`src/rtl/ysyx_23060236_lsu_axi_master.sv`:
```
// AXI4-lite initiator for LSU loads/stores with byte-lane alignment and load extension.
// Latency: zero-wait load completes 3 cycles after acceptance; misaligned/illegal requests complete next cycle.
// Backpressure: one request in flight (req_ready low while busy); AXI valids held until handshake; response is never stalled.
module ysyx_23060236_lsu_axi_master #(
    parameter logic RESP_CHECK = 1'b1
) (
    input  logic        clock,
    input  logic        reset,
    input  logic        req_valid_i,
    output logic        req_ready_o,
    input  logic        req_wen_i,
    input  logic [31:0] req_addr_i,
    input  logic [31:0] req_wdata_i,
    input  logic [1:0]  req_size_i,
    input  logic        req_unsigned_i,
    output logic        rsp_valid_o,
    output logic [31:0] rsp_rdata_o,
    output logic        rsp_err_o,
    output logic [31:0] araddr_o,
    output logic        arvalid_o,
    input  logic        arready_i,
    input  logic [31:0] rdata_i,
    input  logic [1:0]  rresp_i,
    input  logic        rvalid_i,
    output logic        rready_o,
    output logic [31:0] awaddr_o,
    output logic        awvalid_o,
    input  logic        awready_i,
    output logic [31:0] wdata_o,
    output logic [3:0]  wstrb_o,
    output logic        wvalid_o,
    input  logic        wready_i,
    input  logic [1:0]  bresp_i,
    input  logic        bvalid_i,
    output logic        bready_o
);

    typedef enum logic [2:0] {
        S_IDLE,
        S_AR,
        S_R,
        S_W,
        S_B,
        S_ERR
    } state_t;

    state_t      state_q, state_d;
    logic [1:0]  off_q, off_d;
    logic [1:0]  size_q, size_d;
    logic        uns_q, uns_d;
    logic        req_ready_q, req_ready_d;
    logic [31:0] araddr_q, araddr_d;
    logic        arvalid_q, arvalid_d;
    logic        rready_q, rready_d;
    logic [31:0] awaddr_q, awaddr_d;
    logic        awvalid_q, awvalid_d;
    logic [31:0] wdata_q, wdata_d;
    logic [3:0]  wstrb_q, wstrb_d;
    logic        wvalid_q, wvalid_d;
    logic        bready_q, bready_d;
    logic        aw_done_q, aw_done_d;
    logic        w_done_q, w_done_d;
    logic        rsp_valid_q, rsp_valid_d;
    logic [31:0] rsp_rdata_q, rsp_rdata_d;
    logic        rsp_err_q, rsp_err_d;

    logic        misalign;
    logic [3:0]  strb_base;
    logic [31:0] rd_shift;
    logic [31:0] rd_ext;

    // Request legality and the unshifted byte-enable pattern for the requested size
    always_comb begin
        misalign  = 1'b0;
        strb_base = 4'b0000;
        case (req_size_i)
            2'd0: strb_base = 4'b0001;
            2'd1: begin
                strb_base = 4'b0011;
                misalign  = req_addr_i[0];
            end
            2'd2: begin
                strb_base = 4'b1111;
                misalign  = (req_addr_i[1:0] != 2'b00);
            end
            default: misalign = 1'b1;
        endcase
    end

    // Bring the addressed lanes of the read beat down to bit 0, then sign/zero extend
    always_comb begin
        rd_shift = rdata_i >> {off_q, 3'b000};
        rd_ext   = rd_shift;
        case (size_q)
            2'd0: rd_ext = uns_q ? {24'd0, rd_shift[7:0]}  : {{24{rd_shift[7]}}, rd_shift[7:0]};
            2'd1: rd_ext = uns_q ? {16'd0, rd_shift[15:0]} : {{16{rd_shift[15]}}, rd_shift[15:0]};
            default: rd_ext = rd_shift;
        endcase
    end

    // Next-state and registered-output computation; response fields default to an idle pulse
    always_comb begin
        state_d     = state_q;
        off_d       = off_q;
        size_d      = size_q;
        uns_d       = uns_q;
        req_ready_d = req_ready_q;
        araddr_d    = araddr_q;
        arvalid_d   = arvalid_q;
        rready_d    = rready_q;
        awaddr_d    = awaddr_q;
        awvalid_d   = awvalid_q;
        wdata_d     = wdata_q;
        wstrb_d     = wstrb_q;
        wvalid_d    = wvalid_q;
        bready_d    = bready_q;
        aw_done_d   = aw_done_q;
        w_done_d    = w_done_q;
        rsp_valid_d = 1'b0;
        rsp_rdata_d = 32'd0;
        rsp_err_d   = 1'b0;

        case (state_q)
            // ERR only holds the error pulse; it accepts a new request just like IDLE
            S_IDLE, S_ERR: begin
                state_d = S_IDLE;
                if (req_valid_i && req_ready_q) begin
                    off_d  = req_addr_i[1:0];
                    size_d = req_size_i;
                    uns_d  = req_unsigned_i;
                    if (misalign) begin
                        state_d     = S_ERR;
                        rsp_valid_d = 1'b1;
                        rsp_err_d   = 1'b1;
                    end else if (req_wen_i) begin
                        state_d     = S_W;
                        req_ready_d = 1'b0;
                        awaddr_d    = {req_addr_i[31:2], 2'b00};
                        awvalid_d   = 1'b1;
                        wvalid_d    = 1'b1;
                        wdata_d     = req_wdata_i << {req_addr_i[1:0], 3'b000};
                        wstrb_d     = strb_base << req_addr_i[1:0];
                        aw_done_d   = 1'b0;
                        w_done_d    = 1'b0;
                    end else begin
                        state_d     = S_AR;
                        req_ready_d = 1'b0;
                        araddr_d    = {req_addr_i[31:2], 2'b00};
                        arvalid_d   = 1'b1;
                    end
                end
            end
            S_AR: begin
                if (arvalid_q && arready_i) begin
                    arvalid_d = 1'b0;
                    rready_d  = 1'b1;
                    state_d   = S_R;
                end
            end
            S_R: begin
                if (rvalid_i && rready_q) begin
                    rready_d    = 1'b0;
                    req_ready_d = 1'b1;
                    state_d     = S_IDLE;
                    rsp_valid_d = 1'b1;
                    rsp_rdata_d = rd_ext;
                    rsp_err_d   = RESP_CHECK && (rresp_i != 2'b00);
                end
            end
            // AW and W retire independently; B is entered once both have handshaken
            S_W: begin
                if (awvalid_q && awready_i) begin
                    awvalid_d = 1'b0;
                    aw_done_d = 1'b1;
                end
                if (wvalid_q && wready_i) begin
                    wvalid_d = 1'b0;
                    w_done_d = 1'b1;
                end
                if (aw_done_d && w_done_d) begin
                    state_d   = S_B;
                    bready_d  = 1'b1;
                    aw_done_d = 1'b0;
                    w_done_d  = 1'b0;
                end
            end
            S_B: begin
                if (bvalid_i && bready_q) begin
                    bready_d    = 1'b0;
                    req_ready_d = 1'b1;
                    state_d     = S_IDLE;
                    rsp_valid_d = 1'b1;
                    rsp_err_d   = RESP_CHECK && (bresp_i != 2'b00);
                end
            end
            default: begin
                state_d     = S_IDLE;
                req_ready_d = 1'b1;
            end
        endcase
    end

    // State and output registers with synchronous reset
    always_ff @(posedge clock) begin
        if (reset) begin
            state_q     <= S_IDLE;
            off_q       <= 2'd0;
            size_q      <= 2'd0;
            uns_q       <= 1'b0;
            req_ready_q <= 1'b1;
            araddr_q    <= 32'd0;
            arvalid_q   <= 1'b0;
            rready_q    <= 1'b0;
            awaddr_q    <= 32'd0;
            awvalid_q   <= 1'b0;
            wdata_q     <= 32'd0;
            wstrb_q     <= 4'd0;
            wvalid_q    <= 1'b0;
            bready_q    <= 1'b0;
            aw_done_q   <= 1'b0;
            w_done_q    <= 1'b0;
            rsp_valid_q <= 1'b0;
            rsp_rdata_q <= 32'd0;
            rsp_err_q   <= 1'b0;
        end else begin
            state_q     <= state_d;
            off_q       <= off_d;
            size_q      <= size_d;
            uns_q       <= uns_d;
            req_ready_q <= req_ready_d;
            araddr_q    <= araddr_d;
            arvalid_q   <= arvalid_d;
            rready_q    <= rready_d;
            awaddr_q    <= awaddr_d;
            awvalid_q   <= awvalid_d;
            wdata_q     <= wdata_d;
            wstrb_q     <= wstrb_d;
            wvalid_q    <= wvalid_d;
            bready_q    <= bready_d;
            aw_done_q   <= aw_done_d;
            w_done_q    <= w_done_d;
            rsp_valid_q <= rsp_valid_d;
            rsp_rdata_q <= rsp_rdata_d;
            rsp_err_q   <= rsp_err_d;
        end
    end

    assign req_ready_o = req_ready_q;
    assign rsp_valid_o = rsp_valid_q;
    assign rsp_rdata_o = rsp_rdata_q;
    assign rsp_err_o   = rsp_err_q;
    assign araddr_o    = araddr_q;
    assign arvalid_o   = arvalid_q;
    assign rready_o    = rready_q;
    assign awaddr_o    = awaddr_q;
    assign awvalid_o   = awvalid_q;
    assign wdata_o     = wdata_q;
    assign wstrb_o     = wstrb_q;
    assign wvalid_o    = wvalid_q;
    assign bready_o    = bready_q;

endmodule
```
`config.mk`:
```
export PLATFORM = ihp-sg13g2
export DESIGN_NAME = ysyx_23060236_lsu_axi_master
export DESIGN_NICKNAME = d
export VERILOG_FILES = /design/src/rtl/ysyx_23060236_lsu_axi_master.sv
export SDC_FILE = /design/constraint.sdc
export NUM_CORES = 1
export LEC_CHECK = 0
export CAP_MARGIN = 30
export CELL_PAD_IN_SITES_DETAIL_PLACEMENT = 1
export CELL_PAD_IN_SITES_GLOBAL_PLACEMENT = 1
export CORE_UTILIZATION = 36
export CTS_CLUSTER_SIZE = 4
export DETAILED_ROUTE_END_ITERATION = 8
export DONT_BUFFER_PORTS = 1
export PLACE_DENSITY_LB_ADDON = 0.1
export SLEW_MARGIN = 20
export SYNTH_ARGS = -nofsm -noshare
export SYNTH_HDL_FRONTEND = slang
export SYNTH_SLANG_ARGS = --single-unit
```
`constraint.sdc`:
```
create_clock -name clock -period 1.3 [get_ports clock]
set_input_delay 0.26 -clock clock [delete_from_list [all_inputs] [get_ports clock]]
set_output_delay 0.26 -clock clock [all_outputs]
set_load 0.03 [all_outputs]
```
Yosys cells after proc, flatten, opt, wreduce, memory -nomap -nowiden
Cells that the tools add are included.

Shifts and indexed selects: 3. Bitwise gates (word level): 5. Mux-type cells: 55. Equality and inequality tests: 18. Reductions and logical operators: 31.

Operator list (count): $mux W32 (2); $pmux W32 S2 (1); $mux W1 (32); $shl A32 B5 Y32 (1); $shr A32 B5 Y32 (1); $ne A2 B2 Y1 const B (10); $reduce_and A5 Y1 (4); $mux W3 (6); $reduce_and A4 Y1 (4); $pmux W3 S5 (1); $pmux W1 S2 (7); $reduce_bool A2 Y1 (7); $pmux W4 S3 (1); $pmux W1 S3 (3); $logic_and A1 B1 Y1 (7); $eq A3 B2 Y1 const B (2); $eq A3 B3 Y1 const B (2); $reduce_and A3 Y1 (2); $not A1 Y1 (5); $eq A2 B1 Y1 const B (2); $logic_not A2 Y1 (2); $pmux W1 S4 (1); $reduce_or A2 Y1 (2); $shl A4 B2 Y4 (1); 6 further kinds (6).

Register bits: 146. Word-level logic and storage cells: 131.

Depth between registers and ports, before layout
Gate-level depths: netlist of run 1.

Word-level depth: 6. Mapped depth: 9.

Worst setup path after synthesis of run 1
Ideal clock, no wire load.

Kind: reg-to-reg. From: register req_ready_q, in the netlist req_ready_o. To: register awaddr_q[10], in the netlist awaddr_o[10]. Arrival time: 1.161 ns. Period minus slack after synthesis: 1.287 ns. Setup slack: 0.013 ns. Buffers on the path: 3. Cell stages (with the launch flop): 9. Library setup time: 0.126 ns. Required time: 1.174 ns. Cell sequence: dfrbpq_1 > nand2_1 > or4_1 > buf_4 > nor3_2 > buf_4 > buf_4 > nand2_1 > a21oi_1.

Word-level cells in the longest chain between the ends: 2.

RTL lines: start: declaration (RTL line 51) `logic req_ready_q, req_ready_d;`; start signal: assignment (RTL line 230) `req_ready_q <= req_ready_d;`; $logic_and A1 B1 Y1 (RTL line 127) `if (req_valid_i && req_ready_q) begin`; $reduce_and A4 Y1 (no line); end signal: assignment (RTL line 234) `awaddr_q <= awaddr_d;`; end: declaration (RTL line 55) `logic [31:0] awaddr_q, awaddr_d;`.

No other way between the ends. A chain may end at the register's enable or synchronous reset.

Worst setup path after layout of run 1
From: register state_q[0]. To: register awaddr_q[27], in the netlist awaddr_o[27].

Word-level cells in the longest chain between the ends: 3. Elaborated cells on any way between the ends: 4. Classes of those cells: eq/ne: 1; reduce/logical: 3.

RTL lines: start: declaration (RTL line 47) `state_t state_q, state_d;`; start signal: assignment (RTL line 226) `state_q <= state_d;`; $eq A3 B3 Y1 or $logic_not A3 Y1 (tied branches) (RTL line 123) `case (state_q)`; $reduce_or A2 Y1 (*) (RTL line 123); $reduce_and A4 Y1 (no line) (*).

Every way passes the cells marked *; elsewhere a longest branch is shown, timed or not.

==> metrics.txt, run 1 <==
failing checks hold timing, fanout limit; Flop pwr share 48.5%; vias after detailed routing 6108; Worst Reg-to-Reg Cells 9; hold crit path type in -> reg; hold depth 1; Reg area 7160 sq um; data required time of the worst path 1.54 ns; CP Class reg -> reg; gpl congestion 0.550; Cell Chain, Critical Path nor2b_2 > or4_1 > nor3_2 > buf_8 > buf_16 > buf_16 > buf_16 > nand2_2 > a21oi_1; vias per cell 5.72; # Taps 0; Final Hold Fails 19; largest net degree at the start of global routing 112; min Tclk post-route 1.25 ns; Core Util, Final 49.1%; run status finished, violations left; Post-Route WL 35400 um; r2r endpoint awaddr_o[27]; Multi-input gate area 5220 sq um; sw frac 21.5%; Max-slew headroom 87.3%; Fillers 2329; clock-pin slew of the registers on the worst-case setup and hold paths 0.03 ns; Final #Nets 1168; RSZ-0062 raised after global routing yes; Leak 1.13 uW; htree depth 5; post-synth top area share 55.1%; Die W 225 um; area share of xor/xnor cells in the synthesized design 0%; Sink Count 146; grt ovf 0; post-synthesis sequential area ratio 55.1%; Detailed Route Iter0 Violations 293; MaxCap Viol Count 0; fmax 0.801 GHz; YS warnings 1; share of cells above drive strength 1 11.5%; Worst Max-Slew Pin Slew 0.319 ns; port bufs 0; Die Y-Extent 225 um; reg-to-reg critical path startpoint state_q[0]; Area Growth Syn to Fin 32.6%; routed len/inst 33.1 um; crit path launch type flip-flop; DRC 0; full die area 50500 sq um; most common cell after layout, fill and taps aside nand2_1; Slowest-stage cell, CP or4_1; most frequent cells in the layout nand2_1 (181), tiehi (146), dfrbpq_1 (143), a21oi_1 (113), buf_1 (60); Post-Synthesis Cells 776; Max clock buf depth 3; Int Power 11100 uW; worst vdd ir 14.3 mV; post-synthesis mux area share 5.75%; Comb power frac 13.7%; global-route wire length before repair 52600 um; Skew-Pair Late Insertion Delay 0.37 ns; worst hold endpoint state_q[0]; # IOs 252; initial core utilization 37.0%; post-route ant nets 0; fin crit share 96.0%; Compound-Gate Fraction of Synth Area 11.9%; Net Switching 3050 uW; Fin Hold WS -0.0180 ns; Distinct cells, synth 32; synthesized area 13000 sq um; CP dominant cell by count buf_16; largest family of logic cells by synthesized area simple AND/OR/NAND/NOR gates; Worst Setup Slack, final 0.0523 ns; pwr dens 825 nW/um^2; ranking of synthesized cells by area dfrbpq_1 (55%), nand2_1 (11%), a21oi_1 (8.3%), mux2_1 (5.5%), nand3_1 (2.9%); Final Max Slew Viols 0; Core Area 35000 sq um; TritonCTS Buffers 49; Clock power frac 37.7%; vias in the first global route 6681; CP max FO 8; Setup crit end kind flip-flop; CTS root buf buf_8; PnR Total Power 14200 uW; synthesized flop and latch total 146; GR Util All Layers 9.26%; Antenna Cells 0; cell taking the most area after synthesis dfrbpq_1; skew final 0.00871 ns; Place WS -0.271 ns; CTS tree done; pins over their fanout limit 1; Synth Area per Inst 16.7 sq um; worst hold start reset; final setup violating endpoints 0; crit-path max cell delay 0.22 ns; first drt pass iteration count 4; row count 49; worst path arrival time 1.48 ns; DP HPWL 27600 um; initial antenna violation count 0; setup slack, reg-to-reg 0.05 ns; simple logic cell fraction of the synthesized area 21.8%; post-route setup TNS 0 ns
-- metal layers --
layer / routed length [um] / part of all wire [%] / track usage [%] / vias to the layer above
Metal5: 0 / 0 / 0 / -
Metal4: 935 / 2.6 / 0.554 / 0
Metal3: 16100 / 46 / 14.8 / 87
Metal2: 18300 / 52 / 22.5 / 2845
Metal1: - / - / - / 3176
-- repair_timing --
action                                  CTS  global route
resized for setup                         4            46
hold endpoints to repair                 70             1
setup buffers                             1             7
pin swaps                                 2            24
hold buffers                             43             1
endpoints found under the setup margin   27            73
-- worst max-delay path by stage --
stage | start | end
2_1_floorplan | req_ready_o | awaddr_o[10]
3_3_place_gp | req_valid_i | wdata_o[10]
3_5_place_dp | req_valid_i | awaddr_o[22]
4_1_cts | state_q[0] | wdata_o[2]
5_1_grt | req_ready_o | araddr_o[16]
6_report | state_q[0] | awaddr_o[27]
-- registers in the layout (all words and copies together), names as in the netlist --
| register | cells |
|---|---|
| araddr_o | 30 |
| arvalid_o | 1 |
| aw_done_q | 1 |
| awaddr_o | 30 |
| awvalid_o | 1 |
| bready_o | 1 |
| off_q | 2 |
| req_ready_o | 1 |
| rready_o | 1 |
| rsp_err_o | 1 |
| rsp_rdata_o | 32 |
| rsp_valid_o | 1 |
| size_q | 2 |
| state_q | 3 |
| uns_q | 1 |
| w_done_q | 1 |
| wdata_o | 32 |
| wstrb_o | 4 |
| wvalid_o | 1 |
-- worst max-delay path: cells and delay by family, from the launching register on --
kind / cells / cell delay, ns
AOI/OAI and AO/OA: 1 / 0.07
buffers and inverters: 4 / 0.35
DFF: 1 / 0.19
and+or+nand+nor: 4 / 0.50
-- metrics by stage --
stage / std cells / instance area, sq um
global placement: 952 / 14500
detailed placement: 953 / 14500
CTS: 1060 / 16800
floorplan: 924 / 14000
finish: 1068 / 17200
global route: 1068 / 17200
-- synthesized netlist by cell type --
library cell,count
nor2b_1,17
a221oi_1,9
nand3_1,42
inv_1,8
buf_4,15
nor2b_2,1
tiehi,1
or2_1,9
nor3_1,27
o21ai_1,21
buf_2,13
nand2b_1,14
mux4_1,1
and3_1,1
tielo,1
a21o_1,4
a21oi_1,119
nor4_2,1
nor2_1,31
mux2_1,39
and2_1,5
dfrbpq_1,146
nand3b_1,1
nor3_2,2
nand4_1,2
buf_1,39
a22oi_1,8
nor4_1,3
or4_1,1
nand2_1,193
or3_1,1
buf_8,1
-- power groups by stage --
stage | registers, uW | logic [uW] | clock network (uW)
global route | 6910 | 2170 | 5660
floorplan | 6870 | 1250 | 0
detailed placement | 6940 | 1700 | 0
CTS | 6880 | 1820 | 5440
global placement | 6930 | 1650 | 0
finish | 6880 | 1950 | 5350
-- cells by family after synthesis --
group | Yosys count
AOI/OAI and AO/OA | 161
buffers and inverters | 76
DFF | 146
muxes | 40
other | 2
and+or+nand+nor | 351
-- final cells by class --
| type | count | area share, % |
|---|---|---|
| flip-flops and latches | 146 | 41.6 |
| multi-input cells | 552 | 30.4 |
| repair buffers | 149 | 12.2 |
| clock buffers | 49 | 8.75 |
| tie cells | 150 | 6.33 |
| clock inverters | 14 | 0.443 |
| inverters | 8 | 0.253 |
Power figures use the tool's default switching activity.
==> inputs of run 2 (changes only) <==
==> constraint.sdc (replaced) <==
create_clock -name clock -period 1.35 [get_ports clock]
set_input_delay 0.27 -clock clock [delete_from_list [all_inputs] [get_ports clock]]
set_output_delay 0.27 -clock clock [all_outputs]
set_load 0.03 [all_outputs]
==> run 2 against run 1 <==
  * The run still ends with hold timing, fanout limit unresolved
  * Non-clock buffer count shrank 12
  * Worst setup slack gained 0.033 ns
  * Die area is the same
  * Power down 4.9%
  * Via count shrank 0.51%
  * Design area decreased by 2.6%
  * Register-to-register slack improved by 0.03 ns
  * Sequential share of layout area up 1.1 points
  * Clock skew shrank 0.0035 ns
  * Sequential power shrank 3.8%
==> metrics.txt, run 2 (synthesis gave the netlist of run 1 again) <==
run status finished, violations left; failing checks hold timing, fanout limit; Cell Chain, Critical Path nor2b_2 > or4_1 > nor3_2 > buf_8 > buf_1 > buf_8 > buf_8 > nand3_1 > a21oi_1; CP top delay family simple AND/OR/NAND/NOR gates; PnR Total Power 13500 uW; vias after detailed routing 6077; DP HPWL 27300 um; first drt pass iteration count 4; worst path arrival time 1.50 ns; Max clock buf depth 3; most common cell after layout, fill and taps aside nand2_1; pins over their fanout limit 1; Worst Max-Slew Pin Slew 0.349 ns; Die Y-Extent 225 um; min Tclk post-route 1.26 ns; Worst Reg-to-Reg Cells 9; start point of the critical path state_q[0]; r2r endpoint wdata_o[0]; Slowest-stage cell, CP or4_1; Post-Route WL 34600 um; vias per cell 5.75; TritonCTS Buffers 49; CP max FO 7; routed len/inst 32.8 um; worst vdd ir 18.8 mV; Worst Setup EP wdata_o[0]; clock-pin slew of the registers on the worst-case setup and hold paths 0.03 ns; post-route ant nets 0; Fillers 2345; Skew-Pair Late Insertion Delay 0.37 ns; CTS root buf buf_8; Die W 225 um; hold crit path type in -> reg; Top Usage Layer GRT Metal2; Antenna Cells 0; Final Hold Fails 16; Core Area 35000 sq um; Final #Nets 1156; Final Max Slew Viols 0; grt Metal2 use 21.8%; setup slack, reg-to-reg 0.09 ns; htree depth 5; row count 49; fmax 0.791 GHz; Detailed Route Iter0 Violations 286; CTS tree done; grt ovf 0; Setup crit end kind flip-flop; share of cells above drive strength 1 8.14%; GR Util All Layers 9.04%; Sink Count 146; Metal4 Track Usage GR 0.208%; Leak 1.15 uW; port bufs 0; post-route setup TNS 0 ns; fin crit share 93.7%; DRC 0; crit path buf inv count 4; full die area 50500 sq um; global-route wire length before repair 51500 um; RSZ-0062 raised after global routing yes; GR Util Metal3 14.9%; Area Growth Syn to Fin 29.1%; crit-path max cell delay 0.23 ns; initial antenna violation count 0; cell depth of the worst setup path 9; pwr dens 805 nW/um^2; crit path launch type flip-flop; Fin Hold WS -0.0291 ns; # Taps 0; data required time of the worst path 1.59 ns; # IOs 252; final setup violating endpoints 0; vias in the first global route 6647; initial core utilization 37.0%; Max-slew headroom 86.1%; MaxCap Viol Count 0; gpl congestion 0.553; most frequent cells in the layout nand2_1 (192), dfrbpq_1 (146), tiehi (146), a21oi_1 (119), buf_1 (62); CP dominant cell by count buf_8; largest net degree at the start of global routing 115; reg-to-reg critical path startpoint state_q[0]; skew final 0.00523 ns; CP Class reg -> reg
-- run 2: cell types whose count changed in the layout (fill, tap and decap cells not counted), moves of 2 or more --
cell	previous run	this run
buf_2	14	9
buf_1	60	62
buf_4	9	5
a21oi_2	6	0
nor3_1	24	27
buf_8	47	49
buf_16	24	17
nand2_2	12	1
dfrbpq_2	3	0
a21oi_1	113	119
nand2_1	181	192
dfrbpq_1	143	146
nor3_2	5	2
-- run 2: layout make-up --
type	instances	area, sq um	area share [%]
tie	150	1090	6.50
clock buffer	49	1500	8.98
sequential	146	7150	42.7
inverter	8	43.5	0.260
multi-input combinational	552	5130	30.7
clock inverter	14	76.2	0.455
timing repair buffer	137	1750	10.4
-- run 2: through the flow --
step	std cells	util [%]	area, sq um	setup slack [ns]	hold WS [ns]
floorplan	924	-	14000	0.0628	0.278
global placement	940	41.0	14300	-0.0226	0.295
detailed placement	942	41.0	14400	-0.200	0.297
CTS	1043	47.3	16600	0.00901	0.000825
global route	1056	47.8	16700	-0.00535	-0.0169
finish	1056	47.8	16700	0.0854	-0.0291
-- run 2: layer usage --
| layer | share of wire [%] | routed length, um | vias up |
|---|---|---|---|
| Metal1 | - | - | 3141 |
| Metal2 | 52 | 18100 | 2861 |
| Metal3 | 46 | 15900 | 75 |
| Metal4 | 1.6 | 569 | 0 |
| Metal5 | 0 | 0 | - |
-- run 2: power breakdown --
group	total (uW)	internal, uW	switching (uW)
Sequential	6620	6270	349
Clock	5130	3540	1590
Combinational	1730	802	932
-- run 2: worst min-delay path by stage --
stage	from	endpoint	slack [ns]	cells past startpoint
global route	reset	off_q[1]	-0.02	1
floorplan	uns_q	uns_q	0.28	2
finish	reset	off_q[1]	-0.03	1
CTS	rdata_i[26]	rsp_rdata_o[26]	0.0008	2
detailed placement	uns_q	uns_q	0.30	2
global placement	uns_q	uns_q	0.30	2
-- run 2: timing repair --
item,4_1_cts,5_1_grt
endpoints found under the setup margin,15,28
pin swaps,0,3
hold buffers,38,6
resized for setup,2,5
setup buffers,0,7
cloned,0,0
endpoints found under the hold margin,47,7
==> inputs of run 3 (changes only) <==
==> constraint.sdc (replaced) <==
create_clock -name clock -period 1.1 [get_ports clock]
set_input_delay 0.22 -clock clock [delete_from_list [all_inputs] [get_ports clock]]
set_output_delay 0.22 -clock clock [all_outputs]
set_load 0.03 [all_outputs]
==> run 3 against run 2 <==
  * The flow finishes with violations (hold timing, fanout limit, setup timing)
  * First-iteration DRC count down 16%
  * Cell count up 4.8%
  * Combinational power up 59%
  * Power up 28%
  * Maximum frequency down 2.5%
  * Clock skew down 0.00063 ns
  * Critical path depth up 1
  * Hold slack worse by 0.032 ns
  * Die area unchanged
  * Highest routed layer unchanged
==> metrics.txt, run 3 (synthesis gave the netlist of run 1 again) <==
clock-pin slew of the registers on the worst-case setup and hold paths 0.03 ns; largest net degree at the start of global routing 80; Core Area 35000 sq um; # IOs 252; most frequent cells in the layout nand2_1 (169), tiehi (146), dfrbpq_1 (140), a21oi_1 (97), buf_1 (60); crit path buf inv count 5; post-route setup TNS -12.98 ns; CP Class reg -> reg; CP max FO 8; failing checks hold timing, fanout limit, setup timing; CTS root buf buf_8; TritonCTS Buffers 49; most common cell after layout, fill and taps aside nand2_1; vias in the first global route 6810; GR Util All Layers 9.34%; CP dominant cell by count buf_2; share of cells above drive strength 1 17.8%; setup slack, reg-to-reg -0.20 ns; worst path arrival time 1.53 ns; Worst Setup Slack, final -0.197 ns; DRC 0; CTS tree done; pins over their fanout limit 1; Max clock buf depth 3; Die W 225 um; vias after detailed routing 6245; # Taps 0; MaxCap Viol Count 0; Cells after DPL 972; grt ovf 0; Core Util, Final 51.3%; fmax 0.771 GHz; Antenna Cells 0; worst vdd ir 15.3 mV; final setup violating endpoints 109; port bufs 0; Area Growth Syn to Fin 38.6%; DP HPWL 27100 um; CP top delay family buffers and inverters; Setup crit end kind flip-flop; Cell Chain, Critical Path nor2b_2 > buf_2 > nor4_2 > buf_1 > buf_2 > nand3_1 > buf_4 > buf_8 > nand2_1 > a21oi_1; RSZ-0062 raised after global routing yes; crit-path max cell delay 0.20 ns; full die area 50500 sq um; Die Y-Extent 225 um; Final #Nets 1207; initial antenna violation count 0; Sink Count 146; skew final 0.00459 ns; Non-Filler Instances 1107; first drt pass iteration count 4; Leak 1.09 uW; data required time of the worst path 1.33 ns; pwr dens 957 nW/um^2; htree depth 5; run status finished, violations left; Slowest-stage cell, CP dfrbpq_2; fin crit share 118%; Fin Hold WS -0.0610 ns; routed len/inst 32.9 um; min Tclk post-route 1.30 ns; Skew-Pair Late Insertion Delay 0.37 ns; Detailed Route Iter0 Violations 239; initial core utilization 37.0%; Max-slew headroom 88.0%; Final Hold Fails 73; global-route wire length before repair 53600 um; gpl congestion 0.569; post-route ant nets 0; row count 49; Post-Route WL 36400 um; Final Max Slew Viols 0; hold crit path type in -> reg; crit path launch type flip-flop; vias per cell 5.64; Worst Max-Slew Pin Slew 0.301 ns
[run 3: layer usage]
metal	wire, um	up-vias	global-route usage [%]
Metal4	349	0	0
Metal5	0	-	0
Metal2	19100	2941	22.4
Metal1	-	3255	-
Metal3	16900	49	15.6
[run 3: layout make-up]
| cell class | count | area (sq um) |
|---|---|---|
| Timing Repair Buffer | 188 | 2670 |
| Fill cell | 2299 | 17000 |
| Sequential cell | 146 | 7160 |
| Clock inverter | 14 | 76.2 |
| Tie cell | 150 | 1090 |
| Inverter | 8 | 43.5 |
| Clock buffer | 49 | 1500 |
| Multi-Input combinational cell | 552 | 5440 |
[run 3: what timing repair did]
item | in CTS | in global routing
pin swaps | 28 | 17
endpoints found under the setup margin | 135 | 142
gates resized for setup | 54 | 63
hold buffers | 53 | 0
setup buffers | 4 | 10
hold endpoints to repair | 84 | 0
[run 3: path summary, 6_finish.rpt]
| kind | endpoint | depth (start not counted) | start |
|---|---|---|---|
| setup / recovery | araddr_o[18] | 10 | state_q[0] |
| hold / removal | aw_done_q | 1 | reset |
| hold reg to reg | uns_q | 2 | uns_q |
| setup reg to reg | araddr_o[18] | 10 | state_q[0] |
[run 3: metrics by stage]
stage | hold WS, ns | cell area (sq um) | setup WS [ns] | power, uW
finish | -0.0610 | 18000 | -0.197 | 17200
global route | 0.0102 | 18000 | -0.271 | 17800
CTS | 0.00955 | 17500 | -0.172 | 17000
detailed placement | 0.301 | 14700 | -0.300 | 10400
global placement | 0.303 | 14700 | -0.326 | 10300
floorplan | 0.278 | 14100 | -0.0966 | 9640
[run 3: power breakdown]
group          total (uW)  switching, uW  internal (uW)
sequential           8150            438           7710
clock                6300           1950           4350
combinational        2750           1350           1410
